## src/rtl/calc_ctrl_if.sv

```systemverilog
// Shared calculator types plus the button/ALU/display bundle that connects
// calc_ctrl to the button decoder, the BCD ALU and the display driver.
package calc_pkg;
   localparam int NumDigits = 8;
   localparam int ExpW      = 4;

   typedef struct packed {
      logic                       sign;
      logic                       error;
      logic [ExpW-1:0]            exponent;
      logic [NumDigits-1:0][3:0]  significand;
   } num_t;

   typedef enum logic [2:0] {
      OP_NONE, OP_ADD, OP_SUB, OP_MUL, OP_DIV, OP_PERCENT, OP_SQRT
   } op_t;

   typedef enum logic [4:0] {
      B_NONE, B_0, B_1, B_2, B_3, B_4, B_5, B_6, B_7, B_8, B_9,
      B_DOT, B_ADD, B_SUB, B_MUL, B_DIV, B_PERCENT, B_SQRT, B_EQ, B_CLEAR,
      B_MC, B_MR, B_MADD, B_MSUB, B_UNKNOWN
   } active_button_t;

   function automatic logic isNumberButton(input active_button_t b);
      return (b >= B_0) && (b <= B_9);
   endfunction

   function automatic logic [3:0] button2bcd(input active_button_t b);
      return 4'(5'(b) - 5'(B_0));
   endfunction

   function automatic op_t button2op(input active_button_t b);
      case (b)
         B_ADD:     return OP_ADD;
         B_SUB:     return OP_SUB;
         B_MUL:     return OP_MUL;
         B_DIV:     return OP_DIV;
         B_PERCENT: return OP_PERCENT;
         B_SQRT:    return OP_SQRT;
         default:   return OP_NONE;
      endcase
   endfunction

   function automatic logic [NumDigits-1:0][3:0] leftshift_significand(
      input logic [NumDigits-1:0][3:0] sig, input logic [3:0] digit);
      return {sig[NumDigits-2:0], digit};
   endfunction
endpackage

interface calc_ctrl_if;
   import calc_pkg::*;

   logic           button_valid_i;
   active_button_t button_i;
   logic           alu_req_o;
   op_t            alu_op_o;
   num_t           alu_a_o;
   num_t           alu_b_o;
   logic           alu_ack_i;
   num_t           alu_result_i;
   num_t           display_o;
   logic           busy_o;

   modport slave (
      input  button_valid_i, button_i, alu_ack_i, alu_result_i,
      output alu_req_o, alu_op_o, alu_a_o, alu_b_o, display_o, busy_o
   );

   modport master (
      output button_valid_i, button_i, alu_ack_i, alu_result_i,
      input  alu_req_o, alu_op_o, alu_a_o, alu_b_o, display_o, busy_o
   );
endinterface

```

## src/rtl/calc_ctrl.sv

```systemverilog
// Keypad-to-ALU sequencer: builds BCD operands from key presses, runs the
// pending operator through the ALU req/ack handshake and drives the display.
//
// state     | meaning
// S_ENTRY_A | building left operand in entry
// S_OP_WAIT | operator chosen, display shows acc, no B digit yet
// S_ENTRY_B | building right operand in entry
// S_EXEC    | ALU request outstanding, non-clear keys dropped
// S_RESULT  | showing result held in acc
// S_ERROR   | showing error result, only clear exits
module calc_ctrl
   import calc_pkg::*;
#(
   parameter int NumDigits = calc_pkg::NumDigits
) (
   input logic        clk_i,
   input logic        rst_ni,
   calc_ctrl_if.slave bus
);
   localparam int CntW = $clog2(NumDigits + 1);

   typedef enum logic [2:0] {
      S_ENTRY_A, S_OP_WAIT, S_ENTRY_B, S_EXEC, S_RESULT, S_ERROR
   } state_t;

   // Every reset value is zero, so a clear is simply loading '0 into this.
   typedef struct packed {
      state_t          state;
      num_t            entry;
      logic [CntW-1:0] digit_cnt;
      logic            dot_seen;
      num_t            acc;
      op_t             pend_op;
      op_t             next_op;
      logic            clear_pend;
      logic            alu_req;
      op_t             alu_op;
      num_t            alu_a;
      num_t            alu_b;
      num_t            display;
      logic            busy;
   } ctl_t;

   ctl_t            r_ctl;
   num_t            w_base;
   num_t            w_next;
   logic [CntW-1:0] w_base_cnt;
   logic [CntW-1:0] w_next_cnt;
   logic            w_base_dot;
   logic            w_next_dot;
   logic [3:0]      w_digit;
   op_t             w_op;
   logic            w_is_digit;
   logic            w_is_dot;
   logic            w_is_op;
   logic            w_is_eq;
   logic            w_is_clear;
   logic            w_ack;
   logic            w_fresh;
   logic            w_key;
   logic            w_do_clear;

   assign w_digit    = button2bcd(bus.button_i);
   assign w_op       = button2op(bus.button_i);
   assign w_is_digit = bus.button_valid_i && isNumberButton(bus.button_i);
   assign w_is_dot   = bus.button_valid_i && (bus.button_i == B_DOT);
   assign w_is_op    = bus.button_valid_i && (w_op inside {OP_ADD, OP_SUB, OP_MUL, OP_DIV});
   assign w_is_eq    = bus.button_valid_i && (bus.button_i == B_EQ);
   assign w_is_clear = bus.button_valid_i && (bus.button_i == B_CLEAR);
   assign w_ack      = r_ctl.alu_req && bus.alu_ack_i;

   // After an operator or a result, the first key starts a fresh operand.
   assign w_fresh = r_ctl.state inside {S_OP_WAIT, S_RESULT};
   assign w_key   = (w_is_digit || w_is_dot) && !(r_ctl.state inside {S_EXEC, S_ERROR});

   assign w_do_clear = (w_is_clear && r_ctl.state != S_EXEC) ||
                       (r_ctl.state == S_EXEC && w_ack && (w_is_clear || r_ctl.clear_pend));

   always_comb begin
      w_base     = w_fresh ? num_t'('0) : r_ctl.entry;
      w_base_cnt = w_fresh ? '0 : r_ctl.digit_cnt;
      w_base_dot = w_fresh ? 1'b0 : r_ctl.dot_seen;
      w_next     = w_base;
      w_next_cnt = w_base_cnt;
      w_next_dot = w_base_dot;
      if (w_is_digit && (w_base_cnt < CntW'(NumDigits)) &&
          (!w_base_dot || (w_base.exponent < ExpW'(NumDigits - 1)))) begin
         w_next.significand = leftshift_significand(w_base.significand, w_digit);
         if (w_digit != 4'd0 || w_base_cnt != '0 || w_base_dot) begin
            w_next_cnt = w_base_cnt + CntW'(1);
         end
         if (w_base_dot) begin
            w_next.exponent = w_base.exponent + ExpW'(1);
         end
      end else if (w_is_dot) begin
         w_next_dot = 1'b1;
      end
   end

   always_ff @(posedge clk_i or negedge rst_ni) begin
      if (!rst_ni) begin
         r_ctl <= '0;
      end else if (w_do_clear) begin
         r_ctl <= '0;
      end else begin
         if (w_key) begin
            r_ctl.entry     <= w_next;
            r_ctl.digit_cnt <= w_next_cnt;
            r_ctl.dot_seen  <= w_next_dot;
            r_ctl.display   <= w_next;
         end
         case (r_ctl.state)
            S_ENTRY_A: begin
               if (w_is_op) begin
                  r_ctl.acc     <= r_ctl.entry;
                  r_ctl.pend_op <= w_op;
                  r_ctl.display <= r_ctl.entry;
                  r_ctl.state   <= S_OP_WAIT;
               end
            end
            S_OP_WAIT: begin
               if (w_is_op) r_ctl.pend_op <= w_op;
               else if (w_key) r_ctl.state <= S_ENTRY_B;
            end
            S_ENTRY_B: begin
               if (w_is_eq || w_is_op) begin
                  r_ctl.alu_req <= 1'b1;
                  r_ctl.busy    <= 1'b1;
                  r_ctl.alu_op  <= r_ctl.pend_op;
                  r_ctl.alu_a   <= r_ctl.acc;
                  r_ctl.alu_b   <= r_ctl.entry;
                  r_ctl.next_op <= w_is_op ? w_op : OP_NONE;
                  r_ctl.state   <= S_EXEC;
               end
            end
            S_EXEC: begin
               if (w_is_clear) r_ctl.clear_pend <= 1'b1;
               if (w_ack) begin
                  r_ctl.alu_req <= 1'b0;
                  r_ctl.busy    <= 1'b0;
                  r_ctl.display <= bus.alu_result_i;
                  if (bus.alu_result_i.error) begin
                     r_ctl.state <= S_ERROR;
                  end else begin
                     r_ctl.acc <= bus.alu_result_i;
                     if (r_ctl.next_op == OP_NONE) begin
                        r_ctl.state <= S_RESULT;
                     end else begin
                        r_ctl.pend_op <= r_ctl.next_op;
                        r_ctl.state   <= S_OP_WAIT;
                     end
                  end
               end
            end
            S_RESULT: begin
               if (w_is_op) begin
                  r_ctl.pend_op <= w_op;
                  r_ctl.state   <= S_OP_WAIT;
               end else if (w_key) begin
                  r_ctl.state <= S_ENTRY_A;
               end
            end
            default: ;
         endcase
      end
   end

   assign bus.alu_req_o = r_ctl.alu_req;
   assign bus.alu_op_o  = r_ctl.alu_op;
   assign bus.alu_a_o   = r_ctl.alu_a;
   assign bus.alu_b_o   = r_ctl.alu_b;
   assign bus.display_o = r_ctl.display;
   assign bus.busy_o    = r_ctl.busy;
endmodule

```

## src/flat_wrapper.sv

```systemverilog
// flat-port wrapper written by rule: the top's interface ports become plain ports
module calc_ctrl_flat import calc_pkg::*;
#(
   parameter int NumDigits = calc_pkg::NumDigits
)
  (clk_i, rst_ni, bus_button_valid_i, bus_button_i, bus_alu_ack_i, bus_alu_result_i, bus_alu_req_o, bus_alu_op_o, bus_alu_a_o, bus_alu_b_o, bus_display_o, bus_busy_o);
  calc_ctrl_if bus_i ();
  input logic clk_i;
  input logic rst_ni;
  input wire logic [$bits(bus_i.button_valid_i)-1:0] bus_button_valid_i;
  input wire logic [$bits(bus_i.button_i)-1:0] bus_button_i;
  input wire logic [$bits(bus_i.alu_ack_i)-1:0] bus_alu_ack_i;
  input wire logic [$bits(bus_i.alu_result_i)-1:0] bus_alu_result_i;
  output wire logic [$bits(bus_i.alu_req_o)-1:0] bus_alu_req_o;
  output wire logic [$bits(bus_i.alu_op_o)-1:0] bus_alu_op_o;
  output wire logic [$bits(bus_i.alu_a_o)-1:0] bus_alu_a_o;
  output wire logic [$bits(bus_i.alu_b_o)-1:0] bus_alu_b_o;
  output wire logic [$bits(bus_i.display_o)-1:0] bus_display_o;
  output wire logic [$bits(bus_i.busy_o)-1:0] bus_busy_o;
  assign bus_i.button_valid_i = bus_button_valid_i;
  assign bus_i.button_i = bus_button_i;
  assign bus_i.alu_ack_i = bus_alu_ack_i;
  assign bus_i.alu_result_i = bus_alu_result_i;
  assign bus_alu_req_o = bus_i.alu_req_o;
  assign bus_alu_op_o = bus_i.alu_op_o;
  assign bus_alu_a_o = bus_i.alu_a_o;
  assign bus_alu_b_o = bus_i.alu_b_o;
  assign bus_display_o = bus_i.display_o;
  assign bus_busy_o = bus_i.busy_o;
  calc_ctrl #(.NumDigits(NumDigits)) u_core (.clk_i(clk_i), .rst_ni(rst_ni), .bus(bus_i));
endmodule
```

## config.mk

```make
export PLATFORM = asap7
export DESIGN_NAME = calc_ctrl_flat
export DESIGN_NICKNAME = d
export VERILOG_FILES = /design/src/rtl/calc_ctrl_if.sv /design/src/rtl/calc_ctrl.sv /design/src/flat_wrapper.sv
export SDC_FILE = /design/constraint.sdc
export NUM_CORES = 1
export LEC_CHECK = 0
export CAP_MARGIN = 20
export CORE_MARGIN = 1
export CORE_UTILIZATION = 55
export CORNER = WC
export CTS_CLUSTER_DIAMETER = 8
export DETAILED_ROUTE_END_ITERATION = 16
export DONT_BUFFER_PORTS = 1
export PLACE_DENSITY = 0.73
export SYNTH_ARGS = -nofsm -noshare
export SYNTH_HDL_FRONTEND = slang
export SYNTH_SLANG_ARGS = --single-unit
export TNS_END_PERCENT = 10
```

## constraint.sdc

```tcl
# times in ps, capacitances in fF
create_clock -name clk_i -period 520 [get_ports clk_i]
set_input_delay 26 -clock clk_i [delete_from_list [all_inputs] [get_ports clk_i]]
set_output_delay 26 -clock clk_i [all_outputs]
set_load 0.5 [all_outputs]
```

# Word level (Yosys, flattened, before mapping)
# Index checks and enable logic that the tools add are counted.
dict set report totals {
  wordCells 188
  out_inout_bits 119
  register_bits 210
  input_bits 47
}
dict set report op_classes {
  n_mux 44
  n_eq_ne 28
  addsub 3
  order_cmp 4
  n_reduce_logical 45
}
# cell count
set op_table {}
lappend op_table {{$mux W210} 1}
lappend op_table {{$pmux W38 S2} 2}
lappend op_table {{$mux W41} 3}
lappend op_table {{$mux W38} 3}
lappend op_table {{$mux W80} 1}
lappend op_table {{$mux W79} 1}
lappend op_table {{$mux W43} 1}
lappend op_table {{$mux W3} 14}
lappend op_table {{$mux W39} 1}
lappend op_table {{$mux W36} 1}
lappend op_table {{$eq A5 B4 Y1 const B} 5}
lappend op_table {{$eq A5 B5 Y1 const B} 4}
lappend op_table {{$pmux W3 S6} 1}
lappend op_table {{$mux W4} 4}
lappend op_table {{$reduce_bool A4 Y1} 4}
lappend op_table {{$ne A3 B1 Y1 const B} 5}
lappend op_table {{$pmux W3 S5} 1}
lappend op_table {{$reduce_bool A2 Y1} 7}
lappend op_table {{$logic_and A1 B1 Y1} 13}
lappend op_table {{$eq A3 B2 Y1 const B} 4}
lappend op_table {{$eq A3 B3 Y1 const B} 3}
lappend op_table {{$ne A3 B2 Y1 const B} 3}
lappend op_table {{$pmux W3 S3} 1}
lappend op_table {{$add A4 B1 Y4 const B} 2}
lappend op_table {{21 further kinds} 39}

# Logic depth before layout (Yosys ltp)
# Gate-level depths: netlist (run 1).
dict set report depth {
  word_depth 11
  mapped_depth 10
  depth_no_buf 6
}

# Least setup slack after synthesis (run 1)
# Ideal clock, no wire load.
dict set report synth_timing {
  path_kind {register to register}
  start {register u_core.r_ctl[209] (netlist name)}
  end {register u_core.r_ctl[162] (netlist name)}
  stages_incl_launch_ff 9
  synth_period_minus_slack_ps 484.1
  path_slack_ps 35.9
  arrival_time_ps 445.7
  path_cell_list {DFFASRHQNx1 BUFx4f AND3x1 AND4x1 NOR2x1 OA21x2 BUFx6f OR4x1 OAI21x1}
}
dict set report synth_via {
  elab_chain_cells 6
  elab_cells_between_ends 14
  cone_classes {eq/ne: 5; mux: 2; reduce/logical: 7}
}
# element line
set synth_rtl {}
lappend synth_rtl {{start: declaration} calc_ctrl.sv:44} ;# ctl_t r_ctl;
lappend synth_rtl {{$eq A3 B2 Y1} {calc_ctrl.sv:77, calc_ctrl.sv:112}}
lappend synth_rtl {{$logic_and A1 B1 Y1 (2 in a row)} calc_ctrl.sv:77} ;# (r_ctl.state == S_EXEC && w_ack && (w_is_clear || r_ctl.clear_pend));
lappend synth_rtl {{$logic_or A1 B1 Y1} calc_ctrl.sv:76} ;# assign w_do_clear = (w_is_clear && r_ctl.state != S_EXEC) ||
lappend synth_rtl {{$ne A3 B2 Y1 (no line) (tied with other cells)} --}
lappend synth_rtl {{$reduce_and A4 Y1 (no line)} --}
# Several ways; a longest one is shown, not always the timed one.
# A chain may end at the register's enable or synchronous reset.

# Worst setup path in the final report (run 1)
dict set report layout_timing {
  start {register u_core.r_ctl[207] (netlist name)}
  end {register u_core.r_ctl[120] (netlist name)}
}
dict set report layout_via {
  elab_chain_cells 6
  elab_cells_between_ends 11
  cone_classes {eq/ne: 3; mux: 1; reduce/logical: 7}
}
# element line
set layout_rtl {}
lappend layout_rtl {{$eq A3 B2 Y1} calc_ctrl.sv:77}
lappend layout_rtl {{$logic_and A1 B1 Y1 (2 in a row)} calc_ctrl.sv:77}
lappend layout_rtl {{$logic_or A1 B1 Y1} calc_ctrl.sv:76}
lappend layout_rtl {{$reduce_bool A2 Y1 (no line)} --}
lappend layout_rtl {{$reduce_and A2 Y1 (no line)} --}
# Several ways; a longest one is shown, not always the timed one.

==> impl_metrics.py, run 1 <==
metrics = {
    "worst_setup_path": {
        "slowest_delay_ps": 123,
        "crit_top_cell": "BUFx2",
        "crit_arrival_ps": 621,
        "cp_max_fo": 10,
        "reg2reg_from": "u_core.r_ctl[207]",
        "cpMaxStageDelayCell": "DFFASRHQNx1",
        "start_kind": "flop",
        "r2r_cells": 9,
        "endpoint_kind": "flop",
        "crit_type": "flop to flop",
        "critPathRequiredTime_ps": 629,
        "r2r_setup_slack_ps": 8,
        "crit_chain": "INVx1 -> AND3x1 -> BUFx3 -> AOI22x1 -> BUFx6f -> OR4x1 -> BUFx2 -> OAI21x1 -> BUFx2",
        "r2r_end": "u_core.r_ctl[120]",
        "setup.worst_path.start": "u_core.r_ctl[207]",
    },
    "sta": {
        "setup_ws_ps": 8.06,
        "drv_slew": 0,
        "period_needed_ps": 512,
        "hold_viol_final": 0,
        "relSlewSlack": 0.391,
        "rsz0062_at_grt": "true",
        "max_slew.worst_pin.slew_ps": 195,
        "finalCritPeriodShare": 0.985,
        "setup_viol": 0,
        "fmax_ghz": 1.95,
        "finClkSkew_ps": 11.1,
    },
    "cells_and_area": {
        "layout-drive-gt1-share": 0.325,
        "syn_to_final_growth_pct": 12.5,
        "antenna_cells": 0,
        "fin_cells": 1645,
        "finish.net_count": 1551,
        "fill_cells": 1594,
        "regArea_um2": 79.2,
        "multi_input_comb_area_um2": 67.9,
    },
    "placement": {
        "hpwlAfterDp_um": 2830,
        "dp_cells": 1423,
        "gp_routability_congestion": 0.581,
        "dp_slack_ps": 18.6,
        "io_buffers": 0,
    },
    "yosys": {
        "synth_warnings": 1,
        "yosys.area.top_type": "DFFASRHQNx1",
        "synth_seq_area_share": 0.460,
        "yosys-top-cells-count": "DFFASRHQNx1, INVx1, BUFx2",
        "synth_seq_cells": 209,
        "synthFlopType": "DFFASRHQNx1",
        "syn_area_per_cell_um2": 0.139,
        "postSynth.asyncResetShare": 1.00,
        "synth_top_area_share": 0.460,
        "syn_area_um2": 172,
        "synthesis.instances": 1236,
        "yosys.cell_types.count": 41,
        "ys_top_cells_by_area": "DFFASRHQNx1, BUFx2, NAND2x1",
        "synth.most_common_cell": "DFFASRHQNx1",
    },
    "clock_network": {
        "cts-root-buf": "BUFx4",
        "cts_sinks": 209,
        "cts_buffers": 26,
        "worstSkewPairLatency_ps": 144,
        "cts_max_path_buffers": 3,
        "path_clk_slew_ps": 23,
        "cts_tree": "done",
        "htreeDepth": 1,
    },
    "floorplanning": {
        "ioPinCount": 166,
        "core_area_um2": 310,
        "die_h_um": 19.7,
        "num_rows": 65,
        "die_area_um2": 388,
        "die_w_um": 19.7,
        "start_util": 0.556,
    },
    "power": {
        "power.net_switching_uw": 508,
        "vdd_ir_drop_max_uv": 2260,
        "leakagePower_nw": 2100,
        "finalPower_mw": 1.36,
        "powerDensity_nw_per_um2": 7010,
        "internal_power_uw": 848,
        "sw_frac_of_total": 0.374,
        "p_comb_frac": 0.424,
        "pwr-share-seq": 0.367,
        "power.share.clock": 0.209,
    },
    "drt": {
        "initialDrtViolationCount": 430,
        "dr_total_vias": 12790,
        "drt-total-wl_um": 4060,
        "dr.pass1.iters": 4,
        "post_drt_wl_per_cell_um": 2.47,
        "drcViolationCount": 0,
        "drtAntennaViolNets": 0,
        "vias_per_cell": 7.78,
    },
    "global_route": {
        "grt_pass1_wl_um": 6210,
        "grt_busiest_layer": "M2",
        "grt_pass1_vias": 11175,
        "use_m4": 0.0399,
        "grt_max_degree": 133,
        "grt_usage": 0.124,
        "use_m2": 0.313,
        "overflow": 0,
        "grtUsagem3": 0.234,
    },
    "outcome": {
        "status": "completed",
    },
    "hold_path": {
        "hold_class": "primary input to async pin",
    },
    "run": {
        "cap_violations": 0,
    },
}
-- critical path, delay by kind of cell, from the launching register on --
family / cells / cell delay, ps
buffers and inverters: 5 / 196
DFF: 1 / 123
and+or+nand+nor: 2 / 105
AOI/OAI and AO/OA: 2 / 52
-- cell families after synthesis --
logic type	share of synthesized area
AND/OR/NAND/NOR	0.150
buffers and inverters	0.146
XOR/XNOR	0.00288
AO/OA/AOI/OAI	0.240
other	0.000254
flip-flops	0.460
-- power groups by stage --
stage | combinational (mW) | clock, mW | sequential, mW
2_1_floorplan | 0.526 | 0 | 0.488
3_3_place_gp | 0.529 | 0 | 0.504
3_5_place_dp | 0.534 | 0 | 0.505
4_1_cts | 0.564 | 0.284 | 0.499
5_1_grt | 0.601 | 0.297 | 0.505
6_report | 0.575 | 0.284 | 0.499
-- cells in the final DEF, fill, tap and decap left out, drive strengths merged, types with 4 or more instances in the layout --
cell type	count
NOR2	7
OA211	41
AO222	29
AO221	5
AOI21	4
TIEHI	209
OR5	4
OR3	52
DFFASRHQN	209
AO32	39
AO21	93
OAI21	51
BUF	281
OA21	53
NAND2	98
AND4	9
OR4	15
INV	174
AND2	39
OAI22	33
AND3	53
AND5	4
-- state kept, by name, summed over array words and instances (netlist names) --
signal,count
u_core.bus.display_o,38
u_core.bus.alu_b_o,38
u_core.bus.alu_req_o,1
u_core.bus.alu_op_o,3
u_core.bus.alu_a_o,38
u_core.r_ctl,91
-- metrics by stage --
stage | setup TNS (ps) | instance area [um^2] | util | hold slack, ps
global route | -5.57 | 194 | 0.625 | 0.640
floorplan | 0 | 181 | - | -2.25
finish | 0 | 194 | 0.625 | 3.26
detailed placement | 0 | 174 | 0.560 | 2.96
CTS | 0 | 191 | 0.616 | 0.130
global placement | 0 | 174 | 0.560 | 3.62
-- routing by layer --
| layer | routed length, um | vias up |
|---|---|---|
| M7 | 0 | - |
| M6 | 0 | 0 |
| M5 | 130 | 0 |
| M4 | 625 | 143 |
| M3 | 1870 | 1194 |
| M2 | 1440 | 7008 |
| M1 | - | 4445 |
-- cell type report --
class,count,share of cell area
tap,130,0.0196
clock buffer,37,0.0286
tie,209,0.0472
sequential,209,0.409
multi-input combinational,642,0.350
timing repair buffer,244,0.106
inverter,172,0.0388
clock inverter,2,0.000752
-- worst max-delay path by stage --
stage,to,slack [ps]
finish,u_core.r_ctl[120],8
global route,u_core.r_ctl[120],-3
CTS,u_core.r_ctl[120],4
detailed placement,u_core.bus.alu_a_o[21],19
global placement,u_core.bus.alu_a_o[13],26
floorplan,u_core.r_ctl[162],36
-- repair_timing --
item	4_1_cts	5_1_grt
hold endpoints to repair	305	83
hold buffers	157	23
setup endpoints to repair	0	45
setup buffers	0	1
Note: power is estimated with default switching activity, not from simulation.
==> inputs of run 2 (changes only) <==
--- a/config.mk
+++ b/config.mk
@@ -12,7 +12,9 @@
 export CTS_CLUSTER_DIAMETER = 8
 export DETAILED_ROUTE_END_ITERATION = 16
 export DONT_BUFFER_PORTS = 1
+export GPL_TIMING_DRIVEN = 0
 export PLACE_DENSITY = 0.73
+export SLEW_MARGIN = 20
 export SYNTH_ARGS = -nofsm -noshare
 export SYNTH_HDL_FRONTEND = slang
 export SYNTH_SLANG_ARGS = --single-unit
==> impl_metrics.py, run 2 (synthesized netlist as in run 1, its figures left out) <==
metrics = {
    "outcome": {
        "status": "completed",
    },
    "sta": {
        "relSlewSlack": 0.299,
        "rsz0062_at_grt": "true",
        "hold_viol_final": 0,
        "period_needed_ps": 518,
        "finClkSkew_ps": 12.0,
        "finalCritPeriodShare": 0.996,
        "tns_ps": 0,
        "setup_viol": 0,
        "max_slew.worst_pin.slew_ps": 224,
        "setup_ws_ps": 2.20,
        "fmax_ghz": 1.93,
        "whs_ps": 5.24,
        "drv_slew": 0,
    },
    "worst_setup_path": {
        "cp_max_fo": 10,
        "critPathRequiredTime_ps": 622,
        "worst-path-buf-inv": 2,
        "reg2reg_from": "u_core.r_ctl[201]",
        "r2r_end": "u_core.r_ctl[176]",
        "crit_arrival_ps": 619,
        "crit_family": "compound AO/OA/AOI/OAI gates",
        "r2r_setup_slack_ps": 2,
        "crit_chain": "OR3x1 -> AO222x2 -> NAND3x1 -> BUFx4f -> AOI21x1 -> BUFx6f -> OAI22x1",
        "r2r_cells": 7,
        "crit_type": "flop to flop",
        "start_kind": "flop",
        "slowest_delay_ps": 127,
        "endpoint_kind": "flop",
        "cpMaxStageDelayCell": "DFFASRHQNx1",
    },
    "global_route": {
        "overflow": 0,
        "grt_usage": 0.135,
        "grt_pass1_vias": 12128,
        "grt_max_degree": 103,
        "grt_pass1_wl_um": 6640,
    },
    "clock_network": {
        "path_clk_slew_ps": 24,
        "cts_buffers": 26,
        "cts_sinks": 209,
        "cts_tree": "done",
        "worstSkewPairLatency_ps": 145,
        "cts_max_path_buffers": 3,
        "htreeDepth": 1,
        "cts-root-buf": "BUFx4",
    },
    "cells_and_area": {
        "post-route-util": 0.674,
        "syn_to_final_growth_pct": 21.3,
        "fill_cells": 1645,
        "top_register": "u_core.r_ctl",
        "final_area_um2": 209,
        "finish.net_count": 1732,
        "largest_reg_flops": 91,
        "fin_cells": 1833,
        "antenna_cells": 0,
        "final_cell_mix": "BUFx2, DFFASRHQNx1, TIEHIx1, INVx1, NAND2x1",
        "final_common_cell": "BUFx2",
        "layout-drive-gt1-share": 0.402,
    },
    "floorplanning": {
        "die_area_um2": 388,
        "core_area_um2": 310,
        "ioPinCount": 166,
        "num_rows": 65,
        "die_h_um": 19.7,
        "start_util": 0.556,
        "die_w_um": 19.7,
    },
    "drt": {
        "vias_per_cell": 7.53,
        "dr_total_vias": 13803,
        "wl_m3_um": 2120,
        "drtAntennaViolNets": 0,
        "m2_length_um": 1490,
        "m4_length_um": 730,
        "post_drt_wl_per_cell_um": 2.46,
        "drcViolationCount": 0,
        "dr.pass1.iters": 6,
        "initialDrtViolationCount": 371,
        "drt-total-wl_um": 4510,
    },
    "placement": {
        "hpwlAfterDp_um": 3170,
        "place_area_um2": 185,
        "io_buffers": 0,
        "gp_routability_congestion": 0.589,
        "dp_cells": 1574,
        "dp_slack_ps": -22.1,
    },
    "power": {
        "finalPower_mw": 1.50,
        "leakagePower_nw": 2500,
        "vdd_ir_drop_max_uv": 2410,
        "powerDensity_nw_per_um2": 7180,
    },
    "hold_path": {
        "hold_path_end": "u_core.r_ctl[209]",
        "hold_class": "primary input to flop",
        "hold_path_startpoint": "bus_alu_result_i[36]",
        "hold_depth": 5,
    },
    "run": {
        "cap_violations": 0,
    },
}
-- run 2: cell count changes in the layout (fill, tap and decap cells not counted), moves of 3 or more --
cell and delta:
BUFx12f +5, BUFx4f +6, BUFx2 +167, BUFx10 +4, BUFx3 +13, BUFx6f -3
-- run 2: tightest hold or removal path, delay by kind of cell --
family,cells,cell delay (ps)
AO/OA/AOI/OAI,2,68
buffers and inverters,2,55
AND/OR/NAND/NOR,1,23
-- run 2: worst max-delay path by stage --
stage / start / to / cells past startpoint
2_1_floorplan: u_core.r_ctl[209] / u_core.r_ctl[162] / 8
3_3_place_gp: u_core.r_ctl[207] / u_core.bus.alu_a_o[26] / 9
3_5_place_dp: u_core.r_ctl[207] / u_core.bus.alu_a_o[26] / 9
4_1_cts: u_core.r_ctl[207] / u_core.r_ctl[150] / 9
5_1_grt: u_core.r_ctl[207] / u_core.bus.display_o[6] / 9
6_report: u_core.r_ctl[201] / u_core.r_ctl[176] / 7
-- run 2: final cells by class --
class                   count  area (um^2)  share of cell area
well taps                 130         3.79              0.0181
flip-flops and latches    209         79.2               0.379
tie cells                 209         9.14              0.0438
inverters                 172         7.55              0.0362
clock buffers              45         7.01              0.0336
repair buffers            213         15.8              0.0758
plain buffers             212         18.3              0.0874
multi-input cells         642         68.0               0.326
clock inverters             1       0.0729            0.000349
-- run 2: routing by layer --
metal  up-vias  global-route usage  share of wire
M1        4816                   -              -
M2        7433               0.327           0.33
M3        1390               0.268           0.47
M4         161              0.0415           0.16
M5           3              0.0267          0.036
M6           0                   0        0.00022
M7           -                   0              0
-- run 2: power by group --
part	switching [mW]	internal (mW)	total [mW]
logic	0.342	0.327	0.671
clock network	0.134	0.200	0.334
registers	0.0684	0.426	0.494
total	0.545	0.952	1.50
-- run 2: repair_timing --
item / CTS / global route
endpoints found under the hold margin: 305 / 19
endpoints found under the setup margin: 124 / 153
pin swaps: 2 / 2
gates cloned: 0 / 2
hold buffers: 179 / 19
setup buffers: 3 / 10
